[config.mk]
export PLATFORM = ihp-sg13g2
export DESIGN_NAME = shift_normalizer
export DESIGN_NICKNAME = d
export VERILOG_FILES = /design/src/rtl/shift_normalizer.sv
export SDC_FILE = /design/constraint.sdc
export NUM_CORES = 1
export LEC_CHECK = 0
export ABC_CLOCK_PERIOD_IN_PS = 1000
export BUFFER_PORTS_ARGS = -buffer_cell sg13g2_buf_4
export CAP_MARGIN = 20
export CORE_MARGIN = 20
export CORE_UTILIZATION = 51
export DETAILED_ROUTE_END_ITERATION = 8
export PLACE_DENSITY = 0.78
export SYNTH_ARGS = -nofsm -noshare
export SYNTH_HDL_FRONTEND = slang
export SYNTH_SLANG_ARGS = --single-unit
[constraint.sdc]
create_clock -name clk -period 1 [get_ports clk]
set_input_delay 0.2 -clock clk [delete_from_list [all_inputs] [get_ports clk]]
set_output_delay 0.2 -clock clk [all_outputs]
set_load 0.03 [all_outputs]
[src/rtl/shift_normalizer.sv]
// Multi-cycle normalizer: left-shifts a WIDTH-bit operand until normalized, reporting the shift count.
// Define NORM_FAST2_EN to allow two-bit steps per cycle when both positions are non-normalized.
module shift_normalizer #(
  parameter int WIDTH = 16,
  parameter int CNTW  = 5
) (
  input  logic             clk,
  input  logic             rst_n,
  input  logic             start,
  input  logic [WIDTH-1:0] ain,
  input  logic             signed_mode,
  output logic             busy,
  output logic             done,
  output logic [WIDTH-1:0] yout,
  output logic [CNTW-1:0]  count,
  output logic             zero
);

  typedef enum logic [1:0] {
    IDLE,
    SHIFT,
    DONE
  } state_t;

  state_t           state;
  logic [WIDTH-1:0] work;
  logic [CNTW-1:0]  cnt;
  logic             smode;
  logic             norm;
  logic             capped;
  logic             fast2;

  // The cap stops operands such as signed 0xFFFF that never reach a normalized form.
  always_comb begin
    norm   = smode ? (work[WIDTH-1] != work[WIDTH-2]) : work[WIDTH-1];
    capped = (cnt == CNTW'(WIDTH - 1));
`ifdef NORM_FAST2_EN
    fast2  = (cnt <= CNTW'(WIDTH - 3)) &&
             (smode ? (work[WIDTH-2] == work[WIDTH-3]) : !work[WIDTH-2]);
`else
    fast2  = 1'b0;
`endif
  end

  always_ff @(posedge clk or negedge rst_n) begin
    if (!rst_n) begin
      state <= IDLE;
      work  <= '0;
      cnt   <= '0;
      smode <= 1'b0;
      busy  <= 1'b0;
      done  <= 1'b0;
      yout  <= '0;
      count <= '0;
      zero  <= 1'b0;
    end else begin
      case (state)
        IDLE: begin
          done <= 1'b0;
          if (start) begin
            work  <= ain;
            cnt   <= '0;
            smode <= signed_mode;
            busy  <= 1'b1;
            yout  <= '0;
            count <= '0;
            zero  <= 1'b0;
            if (ain == '0) begin
              zero  <= 1'b1;
              count <= CNTW'(WIDTH);
              state <= DONE;
            end else begin
              state <= SHIFT;
            end
          end
        end
        SHIFT: begin
          if (norm || capped) begin
            yout  <= work;
            count <= cnt;
            done  <= 1'b1;
            state <= DONE;
          end else if (fast2) begin
            work <= work << 2;
            cnt  <= cnt + CNTW'(2);
          end else begin
            work <= work << 1;
            cnt  <= cnt + CNTW'(1);
          end
        end
        // A zero operand arrives here with done still low, so it spends one extra cycle.
        DONE: begin
          if (done) begin
            done  <= 1'b0;
            busy  <= 1'b0;
            state <= IDLE;
          end else begin
            done <= 1'b1;
          end
        end
        default: state <= IDLE;
      endcase
    end
  end

endmodule

== Word level (Yosys, flattened, before mapping) ==
Index checks and enable logic that the tools add are counted.
Storage, ports and cells
  flip-flop bits (word level): 48
  latch bits: 0
  RAM bits: 0
  ROM bits: 0
  input port bits: 20
  output and inout port bits: 24
  word-level logic and storage cells: 56
  memories kept: 0
Operators by class
  $add $sub $neg: 1
  $mul: 0
  divide/modulo/power cells: 0
  magnitude comparators: 0
  equality and inequality tests: 8
  shift-type cells: 0
  mux-type cells: 26
  bitwise gates (word level): 0
  reductions and logical operators: 12
Operator list (number)
  $mux 16: 4
  $pmux 16 s2: 2
  $mux 5: 5
  $pmux 5 s2: 2
  $logic_not 16->1: 1
  $reduce_and 3->1: 4
  $mux 2: 4
  $ne 2x2->1 const B: 4
  $mux 1: 6
  $pmux 2 s3: 1
  $add 5x1->5 const B: 1
  $eq 5x4->1 const B: 1
  $reduce_and 2->1: 2
  $reduce_bool 2->1: 2
  $pmux 1 s3: 1
  $reduce_bool 3->1: 1
  $eq 2x1->1 const B: 1
  $eq 2x2->1 const B: 1
  $logic_not 2->1: 1
  $pmux 1 s2: 1
  $logic_or 1x1->1: 1
  $ne 1x1->1: 1

== Depth between registers and ports, before layout ==
Gate-level depths: netlist (run 1).
  word-level depth: 5
  depth in mapped cells: 6
  gate-level depth less buffers: 4

== Worst setup path before layout (run 1) ==
OpenSTA, ideal clock, no wires.
  path type: register to register
  from: register work[14]
  to: register count[0]
  library setup time: 0.122 ns
  data arrival time: 0.890 ns
  required time: 0.878 ns
  slack: -0.012 ns
  stages on the path, launching flop included: 7
  path buffers: 2
  clock period less this slack: 1.012 ns
  cell sequence: dfrbpq_1 > nand2_2 > xnor2_1 > o21ai_1 > buf_4 > buf_16 > mux2_1
Between the ends
  word-level cells in the longest chain between the ends: 5
Ends and longest elaborated chain
  start: declaration: line 26  | logic [WIDTH-1:0] work;
  start signal: assignment: line 61  | work <= ain;
  start signal: assignment: line 84  | work <= work << 2;
  start signal: assignment: line 87  | work <= work << 1;
  $ne 1x1->1: line 35  | norm = smode ? (work[WIDTH-1] != work[WIDTH-2]) : work[WIDTH-1];
  $mux 1: line 35
  $logic_or 1x1->1: line 78  | if (norm || capped) begin
  $ne 2x2->1 (no line)
  $reduce_and 3->1 (no line)
  end signal: assignment: line 70  | count <= CNTW'(WIDTH);
  end signal: assignment: line 80  | count <= cnt;
  end: declaration: line 15  | output logic [CNTW-1:0] count,
Every way passes these cells.
A chain may end at the register's enable or synchronous reset.

== Worst setup path in the final report (run 1) ==
  from: register cnt[0]
  to: register yout[14]
Between the ends
  word-level cells in the longest chain between the ends: 4
Ends and longest elaborated chain
  start: declaration: line 27  | logic [CNTW-1:0] cnt;
  start signal: assignment: line 85  | cnt <= cnt + CNTW'(2);
  start signal: assignment: line 88  | cnt <= cnt + CNTW'(1);
  $eq 5x4->1: line 36  | capped = (cnt == CNTW'(WIDTH - 1));
  $logic_or 1x1->1: line 78
  $ne 2x2->1 (no line)
  $reduce_and 3->1 (no line)
  end signal: assignment: line 79  | yout <= work;
  end: declaration: line 14  | output logic [WIDTH-1:0] yout,
Every way passes these cells.

==> results of run 1 <==
## synthesized netlist by cell type
| cell type | n |
|---|---|
| sg13g2_nor2_2 | 1 |
| sg13g2_or4_1 | 2 |
| sg13g2_nor2_1 | 25 |
| sg13g2_nand2_1 | 6 |
| sg13g2_mux2_1 | 21 |
| sg13g2_nand2b_1 | 2 |
| sg13g2_nand3b_1 | 2 |
| sg13g2_mux2_2 | 4 |
| sg13g2_nor3_1 | 1 |
| sg13g2_or2_1 | 1 |
| sg13g2_buf_4 | 5 |
| sg13g2_a21o_1 | 1 |
| sg13g2_buf_16 | 2 |
| sg13g2_buf_1 | 4 |
| sg13g2_nand3_1 | 3 |
| sg13g2_nor2b_1 | 2 |
| sg13g2_inv_1 | 8 |
| sg13g2_o21ai_1 | 6 |
| sg13g2_a21oi_1 | 2 |
| sg13g2_buf_2 | 10 |
| sg13g2_xor2_1 | 1 |
| sg13g2_a221oi_1 | 16 |
| sg13g2_nand2_2 | 2 |
| sg13g2_and4_1 | 1 |
| sg13g2_nor4_1 | 5 |
| sg13g2_a22oi_1 | 16 |
| sg13g2_and2_1 | 37 |
| sg13g2_nand4_1 | 2 |
| sg13g2_xnor2_1 | 1 |
| sg13g2_dfrbpq_1 | 48 |
## worst min-delay path by stage
stage	end	slack, ps
after CTS	yout[9]$_DFFE_PN0P_	180
after detailed placement	cnt[4]$_DFFE_PN0P_	290
final	yout[9]$_DFFE_PN0P_	180
after global routing	smode$_DFFE_PN0P_	160
after floorplan	cnt[4]$_DFFE_PN0P_	270
after global placement	work[0]$_DFFE_PN0P_	280
## cell families after synthesis
logic type	after synthesis	synth area share (%)
buf+inv	29	7.29
xor+xnor	2	0.648
simple gates	92	18.3
flops	48	52.5
mux	25	10.3
compound gates	41	11.0
## placed cells by master (no fill, tap or decap), drive strengths merged
master  count
nand3b      2
a22oi      16
or2         1
or4         2
nor2       26
nor4        5
nand2b      2
xnor2       1
a21oi       2
nor3        1
nand3       3
mux2       25
xor2        1
a221oi     16
nand4       2
buf       138
nor2b       2
inv         8
nand2       8
and4        1
o21ai       6
dfrbpq     48
a21o        1
and2       37
## metal layers
| metal | global-route usage [%] | share of wire (%) | vias to the layer above |
|---|---|---|---|
| Metal5 | 0 | 0 | - |
| Metal4 | 0.188 | 3.6 | 0 |
| Metal3 | 12.3 | 44 | 68 |
| Metal2 | 19.4 | 52 | 988 |
| Metal1 | - | - | 1111 |
## where the power goes
| group | switching [mW] | internal [mW] | total (mW) |
|---|---|---|---|
| sequential | 0.277 | 3.70 | 3.98 |
| combinational | 1.80 | 1.98 | 3.78 |
| clock | 0.406 | 0.331 | 0.737 |
## worst reg2reg max path: stages, from the launching register on
cell             delay (ps)
sg13g2_dfrbpq_1         190
sg13g2_nand4_1          180
sg13g2_nor2_2           140
sg13g2_o21ai_1          120
sg13g2_buf_2            130
sg13g2_buf_8            100
sg13g2_mux2_1           150
## final cells by class
| class | count | share of cell area [%] |
|---|---|---|
| Clock buffer | 9 | 2.20 |
| Inverter | 8 | 0.732 |
| Multi-Input combinational cell | 160 | 30.7 |
| Sequential cell | 48 | 39.7 |
| Timing Repair Buffer | 129 | 26.7 |
## state kept, by name, indices dropped and copies added, names as in the netlist
signal	cells
count	5
zero	1
work	16
busy	1
smode	1
done	1
yout	16
state	2
cnt	5
## stage by stage
stage / utilization, % / power, mW
2_1_floorplan: - / 6.13
3_3_place_gp: 65.5 / 7.31
3_5_place_dp: 65.5 / 7.40
4_1_cts: 70.0 / 8.39
5_1_grt: 70.4 / 8.88
6_report: 70.4 / 8.49
## repair_timing
| item | 4_1_cts | 5_1_grt |
|---|---|---|
| endpoints found under the hold margin | 0 | 0 |
| setup buffers | 18 | 1 |
| endpoints found under the setup margin | 39 | 45 |
| pin swaps | 20 | 9 |
| gates resized for setup | 23 | 13 |
| hold buffers | 0 | 0 |
==> impl_metrics.yaml, run 1 <==
clocking:
  cts_buffers: 9
  clk_pin_slew_worst_paths_ps: 40
  max-clock-path-buffers: 2
  ctsHtreeMaxLevel: 3
  tritoncts: "built"
  clk_latency_ps: 230
  cts_root_buf: "sg13g2_buf_4"
  clkSinkCount: 48
logic_synthesis:
  synth-seq-area-share_pct: 52.5
  yosys_warnings: 1
  post_synthesis_mean_instance_area_um2: 18.9
  syn_area_um2: 4480
  post-synth-top-area-fraction_pct: 52.5
  yosysUniqueCellTypes: 30
  synth_area_leaders: "sg13g2_dfrbpq_1 (52%), sg13g2_mux2_1 (8.5%), sg13g2_and2_1 (7.5%), sg13g2_a221oi_1 (5.2%), sg13g2_nor2_1 (4.1%)"
  postSynthCellCount: 237
  yosysTopAreaCell: "sg13g2_dfrbpq_1"
  ys_seq_elements: 48
  synthesis.nets: 257
cells_and_area:
  final_design_area_no_fill_um2: 5950
  seqCellArea_um2: 2360
  antennaDiodeCount: 0
  area_of_combinational_cells_with_multiple_inputs_um2: 1830
  area_delta_synth_final_pct: 32.8
  fillers: 378
  finalNetCount: 376
  final_cells: 354
  fraction_of_layout_instances_using_a_drive_strength_above_1_pct: 31.1
floorplanning:
  design.core.area_um2: 8450
  die_h_um: 134
  area_enclosed_by_the_die_boundary_um2: 17900
  start_util_pct: 53.0
  ios: 44
  rows: 24
  num_tap_cells: 0
  die_width_um: 134
drt:
  drt_drc_violations_left: 0
  routed_length_on_metal3_um: 4210
  detail_route.vias_per_cell: 6.12
  postRouteWirelength_um: 9560
  initialDrtViolationCount: 160
  total_number_of_vias: 2167
  drt-wirelength-per-cell_um: 27.0
  wl_metal4_um: 346
  residual_antenna_violating_net_count_after_detailed_routing: 0
  firstDrtPassIters: 4
  metal2_wire_length_um: 5010
sta:
  worst_slew_pin_slew_ps: 262
  worst_slack_ps: -134
  max_clk_rate_mhz: 882
  hold_violation_total_from_the_final_report: 0
  setup_viol: 42
  grt_setup_unrepaired: "true"
  number_of_slew_limit_violations_in_the_final_report: 0
  final.hold.worst_slack_ps: 184
  timing.final.crit_period_ps: 1130
  fin_crit_sh_pct: 113
  maxSlewHeadroom_pct: 89.6
  final.setup.tns_ps: -3570
  number_of_max_fanout_violations_in_the_final_report: 0
  fin_skew_ps: 5.70
power:
  powerDensity_nw_per_um2: 1430
  peak_supply_drop_mv: 9.22
  power.static_leakage_nw: 207
global_route:
  number_of_antenna_violations_at_the_first_check_in_global_routing: 0
  track_usage_pct: 7.74
  largest_net_degree_at_the_start_of_global_routing: 9
  globalRoute.totalOverflow: 0
  grt_pass1_wl_um: 15400
  first_global_vias: 2330
setup_path:
  startpoint: "cnt[0]$_DFFE_PN0P_"
  critPathMaxStageDelay_ps: 190
  worst_r2r_endpoint: "yout[14]$_DFFE_PN0P_"
  type_of_the_worst_setup_path: "flip-flop to flip-flop"
  timing.rr.start: "cnt[0]$_DFFE_PN0P_"
  worst-r2r-cell-count: 6
  worst_setup_path_endpoint: "yout[14]$_DFFE_PN0P_"
  worst_ep_required_time_ps: 1110
  start_kind: "flip-flop"
  critical-path-slowest-cell: "sg13g2_dfrbpq_1"
  path_depth: 6
  path_delay_family: "simple AND/OR/NAND/NOR gates"
  ff2ff_setup_slack_ps: -130
  critical_path_peak_fanout: 7
  worstPathArrival_ps: 1240
  critical_path.n_buffers_inverters: 2
  endpoint_kind: "flip-flop"
  timing.critical_path.cells: "nand4_1, nor2_2, o21ai_1, buf_2, buf_8, mux2_1"
placement:
  pre_cts_ws_ps: -133
  dp_hpwl_um: 7100
  io_buffers: 43
  dp.cells: 329
  dpl-instance-area_um2: 5530
  gp_congestion: 0.504
worst_hold_path:
  holdCritPathClass: "input pin to async pin"
outcome:
  violations: "setup timing"
  run_status: "complete, but fails checks"
job:
  max_cap_viol_count: 0
(Power assumes the default switching activity.)
==> inputs of run 2 (changes only) <==
--- a/config.mk
+++ b/config.mk
@@ -8,6 +8,7 @@
 export ABC_CLOCK_PERIOD_IN_PS = 1000
 export BUFFER_PORTS_ARGS = -buffer_cell sg13g2_buf_4
 export CAP_MARGIN = 20
+export CORE_ASPECT_RATIO = 1.25
 export CORE_MARGIN = 20
 export CORE_UTILIZATION = 51
 export DETAILED_ROUTE_END_ITERATION = 8
==> run 2 against run 1 <==
Compared with the run above:
- the flow still finishes with violations (setup timing)
- critical path depth increased by 1
- worst setup slack improved by 46 ps
- clock power about the same
- global-route usage decreased by 0.74 points
- utilization decreased by 2.2 points
- via count decreased by 1.9%
- maximum frequency increased by 4.3%
- wire length decreased by 4.7%
- register-to-register slack improved by 50 ps
- non-clock buffer count decreased by 12
- sequential power about the same
- combinational power decreased by 2%
- largest cell class unchanged
==> impl_metrics.yaml, run 2 (synthesis gave the netlist of run 1 again) <==
clocking:
  clk_latency_ps: 230
  cts_buffers: 9
  cts_root_buf: "sg13g2_buf_4"
  ctsHtreeMaxLevel: 3
  max-clock-path-buffers: 2
  tritoncts: "built"
  cts_hold_buf: 0
  clkSinkCount: 48
  clk_pin_slew_worst_paths_ps: 50
setup_path:
  critical_path_peak_fanout: 8
  start_kind: "flip-flop"
  startpoint: "cnt[0]$_DFFE_PN0P_"
  critical-path-slowest-cell: "sg13g2_dfrbpq_1"
  worst_r2r_endpoint: "work[2]$_DFFE_PN0P_"
  endpoint_kind: "flip-flop"
  worst_setup_path_endpoint: "work[2]$_DFFE_PN0P_"
  type_of_the_worst_setup_path: "flip-flop to flip-flop"
  timing.rr.start: "cnt[0]$_DFFE_PN0P_"
  worst-r2r-cell-count: 7
  worstPathArrival_ps: 1180
  ff2ff_setup_slack_ps: -90
  timing.critical_path.cells: "nand4_1, nor2_2, buf_2, buf_1, buf_8, a221oi_1, a22oi_1"
  worst_ep_required_time_ps: 1090
  critPathMaxStageDelay_ps: 190
placement:
  pre_cts_ws_ps: -180
  dpl-instance-area_um2: 5520
  dp_hpwl_um: 6940
  io_buffers: 43
  dp.cells: 327
  gp_congestion: 0.502
sta:
  max_clk_rate_mhz: 920
  setup_viol: 40
  hold_violation_total_from_the_final_report: 0
  timing.final.crit_period_ps: 1090
  fin_crit_sh_pct: 109
  fin_skew_ps: 4.36
  final.hold.worst_slack_ps: 135
  number_of_max_fanout_violations_in_the_final_report: 0
  grt_setup_unrepaired: "true"
  worst_slack_ps: -87.3
  number_of_slew_limit_violations_in_the_final_report: 0
  maxSlewHeadroom_pct: 90.7
  worst_slew_pin_slew_ps: 233
drt:
  detail_route.vias_per_cell: 6.21
  total_number_of_vias: 2125
  postRouteWirelength_um: 9120
  residual_antenna_violating_net_count_after_detailed_routing: 0
  drt-wirelength-per-cell_um: 26.7
  drt_drc_violations_left: 0
  firstDrtPassIters: 5
  initialDrtViolationCount: 141
global_route:
  track_usage_pct: 7.00
  first_global_vias: 2161
  grt_pass1_wl_um: 14200
  number_of_antenna_violations_at_the_first_check_in_global_routing: 0
  globalRoute.totalOverflow: 0
  largest_net_degree_at_the_start_of_global_routing: 9
floorplanning:
  die_width_um: 124
  area_enclosed_by_the_die_boundary_um2: 17900
  ios: 44
  die_h_um: 145
  rows: 27
  start_util_pct: 52.6
  design.core.area_um2: 8520
  num_tap_cells: 0
outcome:
  violations: "setup timing"
  run_status: "complete, but fails checks"
worst_hold_path:
  holdCritPathClass: "input pin to flip-flop"
  holdPathStages: 3
cells_and_area:
  top_flop_regs: "work (16), yout (16)"
  final_cells: 342
  area_delta_synth_final_pct: 29.9
  fraction_of_layout_instances_using_a_drive_strength_above_1_pct: 28.9
  final_design_area_no_fill_um2: 5820
  finalNetCount: 364
  layout_common_cells: "sg13g2_buf_4 (56), sg13g2_dfrbpq_1 (47), sg13g2_buf_1 (39), sg13g2_and2_1 (37), sg13g2_nor2_1 (25)"
  layout.cells.most_common: "sg13g2_buf_4"
  antennaDiodeCount: 0
  area_of_combinational_cells_with_multiple_inputs_um2: 1820
  seqCellArea_um2: 2350
  fillers: 408
power:
  power.static_leakage_nw: 214
  peak_supply_drop_mv: 17.1
  powerDensity_nw_per_um2: 1440
job:
  max_cap_viol_count: 0
[run 2: cell types whose count changed in the layout (fill, tap and decap cells not counted), sizes merged]
cell	delta
buf	-12
[run 2: repair_timing]
| action | in CTS | in global routing |
|---|---|---|
| endpoints found under the setup margin | 40 | 47 |
| pin swaps | 8 | 9 |
| setup buffers | 3 | 3 |
| endpoints found under the hold margin | 0 | 0 |
| gates resized for setup | 8 | 10 |
[run 2: final cells by class]
type / instances / area share [%]
clock buffers: 9 / 2.25
inverters: 8 / 0.748
multi-input cells: 160 / 31.3
flip-flops and latches: 48 / 40.4
repair buffers: 117 / 25.3
[run 2: worst min path at each step]
stage	startpoint	to	slack (ps)
finish	ain[0]	work[0]$_DFFE_PN0P_	140
global route	ain[0]	work[0]$_DFFE_PN0P_	120
CTS	ain[0]	work[0]$_DFFE_PN0P_	120
detailed placement	work[0]$_DFFE_PN0P_	work[0]$_DFFE_PN0P_	300
global placement	work[0]$_DFFE_PN0P_	work[0]$_DFFE_PN0P_	280
floorplan	cnt[4]$_DFFE_PN0P_	cnt[4]$_DFFE_PN0P_	270
[run 2: report_power, final]
part	switching [mW]	internal [mW]
registers	0.285	3.69
clock network	0.405	0.331
logic	1.72	1.97
[run 2: stage by stage]
stage	power, mW	TNS (ps)	utilization, %
3_3_place_gp	7.33	-2650	64.8
6_report	8.40	-2170	68.3
4_1_cts	8.28	-1870	67.2
3_5_place_dp	7.41	-3300	64.8
5_1_grt	8.78	-4820	68.3
2_1_floorplan	6.13	-188	-
[run 2: worst max-delay path, delay by kind of cell, from the launching register on]
family          cells  cell delay, ps
flops               1             190
compound gates      2             170
simple gates        2             310
buf+inv             3             300
[run 2: layer usage]
metal / routed length, um / global-route usage (%) / vias up
Metal1: - / - / 1091
Metal2: 5000 / 19.1 / 977
Metal3: 3730 / 10.0 / 57
Metal4: 392 / 0 / 0
Metal5: 0 / 0 / -
==> inputs of run 3 (changes only) <==
--- a/config.mk
+++ b/config.mk
@@ -5,6 +5,7 @@
 export SDC_FILE = /design/constraint.sdc
 export NUM_CORES = 1
 export LEC_CHECK = 0
+export ABC_AREA = 1
 export ABC_CLOCK_PERIOD_IN_PS = 1000
 export BUFFER_PORTS_ARGS = -buffer_cell sg13g2_buf_4
 export CAP_MARGIN = 20
@@ -12,7 +13,7 @@
 export CORE_MARGIN = 20
 export CORE_UTILIZATION = 51
 export DETAILED_ROUTE_END_ITERATION = 8
-export PLACE_DENSITY = 0.78
+export PLACE_DENSITY = 0.77
 export SYNTH_ARGS = -nofsm -noshare
 export SYNTH_HDL_FRONTEND = slang
 export SYNTH_SLANG_ARGS = --single-unit
==> run 3 against run 2 <==
Compared with the run above:
- the run still ends with setup timing unresolved
- final area up 3.9%
- wire length up 4.4%
- final cell count up 18%
- non-clock buffer count down 15
- worst setup slack better by 26 ps
- largest power group unchanged
- highest routed layer is now Metal5
==> impl_metrics.yaml, run 3 <==
outcome:
  run_status: "complete, but fails checks"
  violations: "setup timing"
cells_and_area:
  layout_common_cells: "sg13g2_buf_4 (58), sg13g2_nand2_2 (54), sg13g2_nand2_1 (51), sg13g2_nand3_1 (45), sg13g2_dfrbpq_1 (45)"
  top_flop_regs: "work (16), yout (16)"
  fillers: 407
  layout.cells.most_common: "sg13g2_buf_4"
  final_design_area_no_fill_um2: 6040
  area_delta_synth_final_pct: 28.1
  antennaDiodeCount: 0
  finalNetCount: 424
  fraction_of_layout_instances_using_a_drive_strength_above_1_pct: 39.3
  final_cells: 402
drt:
  total_number_of_vias: 2298
  drt_drc_violations_left: 0
  drt-wirelength-per-cell_um: 23.7
  detail_route.vias_per_cell: 5.72
  postRouteWirelength_um: 9520
  residual_antenna_violating_net_count_after_detailed_routing: 0
  initialDrtViolationCount: 183
  firstDrtPassIters: 4
sta:
  fin_skew_ps: 4.80
  final.hold.worst_slack_ps: 157
  worst_slew_pin_slew_ps: 235
  final.setup.tns_ps: -1750
  grt_setup_unrepaired: "true"
  number_of_slew_limit_violations_in_the_final_report: 0
  timing.final.crit_period_ps: 1060
  fin_crit_sh_pct: 106
  hold_violation_total_from_the_final_report: 0
  setup_viol: 41
  worst_slack_ps: -61.8
  max_clk_rate_mhz: 942
  maxSlewHeadroom_pct: 90.6
  number_of_max_fanout_violations_in_the_final_report: 0
clocking:
  clk_pin_slew_worst_paths_ps: 50
  tritoncts: "built"
  cts_hold_buf: 0
  clkSinkCount: 48
  cts_buffers: 9
  cts_root_buf: "sg13g2_buf_4"
  ctsHtreeMaxLevel: 3
  clk_latency_ps: 230
  max-clock-path-buffers: 2
logic_synthesis:
  post-synth-top-area-fraction_pct: 49.8
  synth-seq-area-share_pct: 49.8
  synth-main-ff-cell: "sg13g2_dfrbpq_1"
  yosysTopAreaCell: "sg13g2_dfrbpq_1"
  ys_top_cells_by_count: "sg13g2_nand2_1 (76), sg13g2_dfrbpq_1 (48), sg13g2_nand3_1 (45), sg13g2_nand2_2 (29), sg13g2_inv_1 (23)"
  syn_area_um2: 4720
  ys_seq_elements: 48
  synthesis.nets: 328
  postSynthCellCount: 308
  yosysUniqueCellTypes: 21
  synth_area_leaders: "sg13g2_dfrbpq_1 (50%), sg13g2_nand2_1 (12%), sg13g2_nand3_1 (8.7%), sg13g2_nand2_2 (6.7%), sg13g2_nand2b_2 (4.6%)"
  yosys_warnings: 1
  yosysMostFrequentCell: "sg13g2_nand2_1"
  post_synthesis_mean_instance_area_um2: 15.3
worst_hold_path:
  holdPathStages: 3
  worst_hold_startpoint: "ain[0]"
  holdCritPathClass: "input pin to flip-flop"
  worstHoldEndpoint: "work[0]$_DFFE_PN0P_"
floorplanning:
  rows: 27
  start_util_pct: 54.1
  ios: 44
  area_enclosed_by_the_die_boundary_um2: 18600
  die_h_um: 148
  design.core.area_um2: 8720
  die_width_um: 126
  num_tap_cells: 0
setup_path:
  worstPathArrival_ps: 1180
  critical_path_peak_fanout: 7
  ff2ff_setup_slack_ps: -60
  startpoint: "smode$_DFFE_PN0P_"
  start_kind: "flip-flop"
  worst-r2r-cell-count: 7
  type_of_the_worst_setup_path: "flip-flop to flip-flop"
  worst_ep_required_time_ps: 1120
  worst_r2r_endpoint: "work[15]$_DFFE_PN0P_"
  endpoint_kind: "flip-flop"
  timing.rr.start: "smode$_DFFE_PN0P_"
job:
  max_cap_viol_count: 0
power:
  powerDensity_nw_per_um2: 1400
  power.static_leakage_nw: 217
  peak_supply_drop_mv: 22.4
placement:
  gp_congestion: 0.496
  io_buffers: 43
  dp_hpwl_um: 7240
  dp.cells: 381
  dpl-instance-area_um2: 5680
global_route:
  track_usage_pct: 7.28
  first_global_vias: 2378
  globalRoute.totalOverflow: 0
  grt_pass1_wl_um: 15100
  largest_net_degree_at_the_start_of_global_routing: 9
  number_of_antenna_violations_at_the_first_check_in_global_routing: 0
## run 3: critical path: stages, from the launching register on
cell and delay (ps):
sg13g2_dfrbpq_2 200, sg13g2_nand2_2 50, sg13g2_xnor2_1 120, sg13g2_nand3_1 220
sg13g2_nand2_2 150, sg13g2_buf_8 120, sg13g2_nand2b_2 60, sg13g2_nand2_2 30
## run 3: timing repair
item | in CTS | in global routing
setup buffers | 9 | 3
resized for setup | 30 | 9
endpoints found under the setup margin | 36 | 44
pin swaps | 3 | 9
## run 3: cell type report
cell class                 instances  area, um2  share of cell area, %
multi-input combinational        217       2050                   34.0
sequential                        48       2360                   39.0
clock buffer                       9        131                   2.16
timing repair buffer             102       1350                   22.3
inverter                          26        152                   2.52
## run 3: how the worst max path moves through the flow
| stage | to | slack, ps | cells past startpoint |
|---|---|---|---|
| after global routing | work[15]$_DFFE_PN0P_ | -120 | 7 |
| after global placement | yout[5]$_DFFE_PN0P_ | 30 | 9 |
| final | work[15]$_DFFE_PN0P_ | -60 | 7 |
| after CTS | yout[12]$_DFFE_PN0P_ | -20 | 9 |
| after floorplan | cnt[1]$_DFFE_PN0P_ | 20 | 9 |
| after detailed placement | yout[5]$_DFFE_PN0P_ | -20 | 9 |
## run 3: per-stage QoR
step	util, %	total power [mW]	setup slack [ps]
global route	69.3	8.87	-116
global placement	65.2	7.42	26.9
floorplan	-	6.16	21.5
CTS	68.7	8.41	-17.7
finish	69.3	8.44	-61.8
detailed placement	65.2	7.51	-16.9
## run 3: kinds of logic (layout without fill, tap and decap cells)
kind of cell	Yosys count	count (layout)	share of synthesized area (%)
xor gates and xnor gates	1	1	0.308
buffers and inverters	43	137	8.69
DFF	48	48	49.8
AOI/OAI and AO/OA	24	24	4.65
muxes	1	1	0.384
and+or+nand+nor	191	191	36.1
## run 3: metal layers
| metal | track usage (%) | routed length (um) | vias up |
|---|---|---|---|
| Metal5 | 0 | 4 | - |
| Metal2 | 19.3 | 5310 | 1031 |
| Metal3 | 10.8 | 3950 | 63 |
| Metal1 | - | - | 1202 |
| Metal4 | 0 | 256 | 2 |
## run 3: power by group
group | switching (mW) | total [mW] | internal (mW)
clock | 0.411 | 0.742 | 0.331
combinational | 1.92 | 3.71 | 1.78
sequential | 0.279 | 3.99 | 3.71
total | 2.61 | 8.44 | 5.82
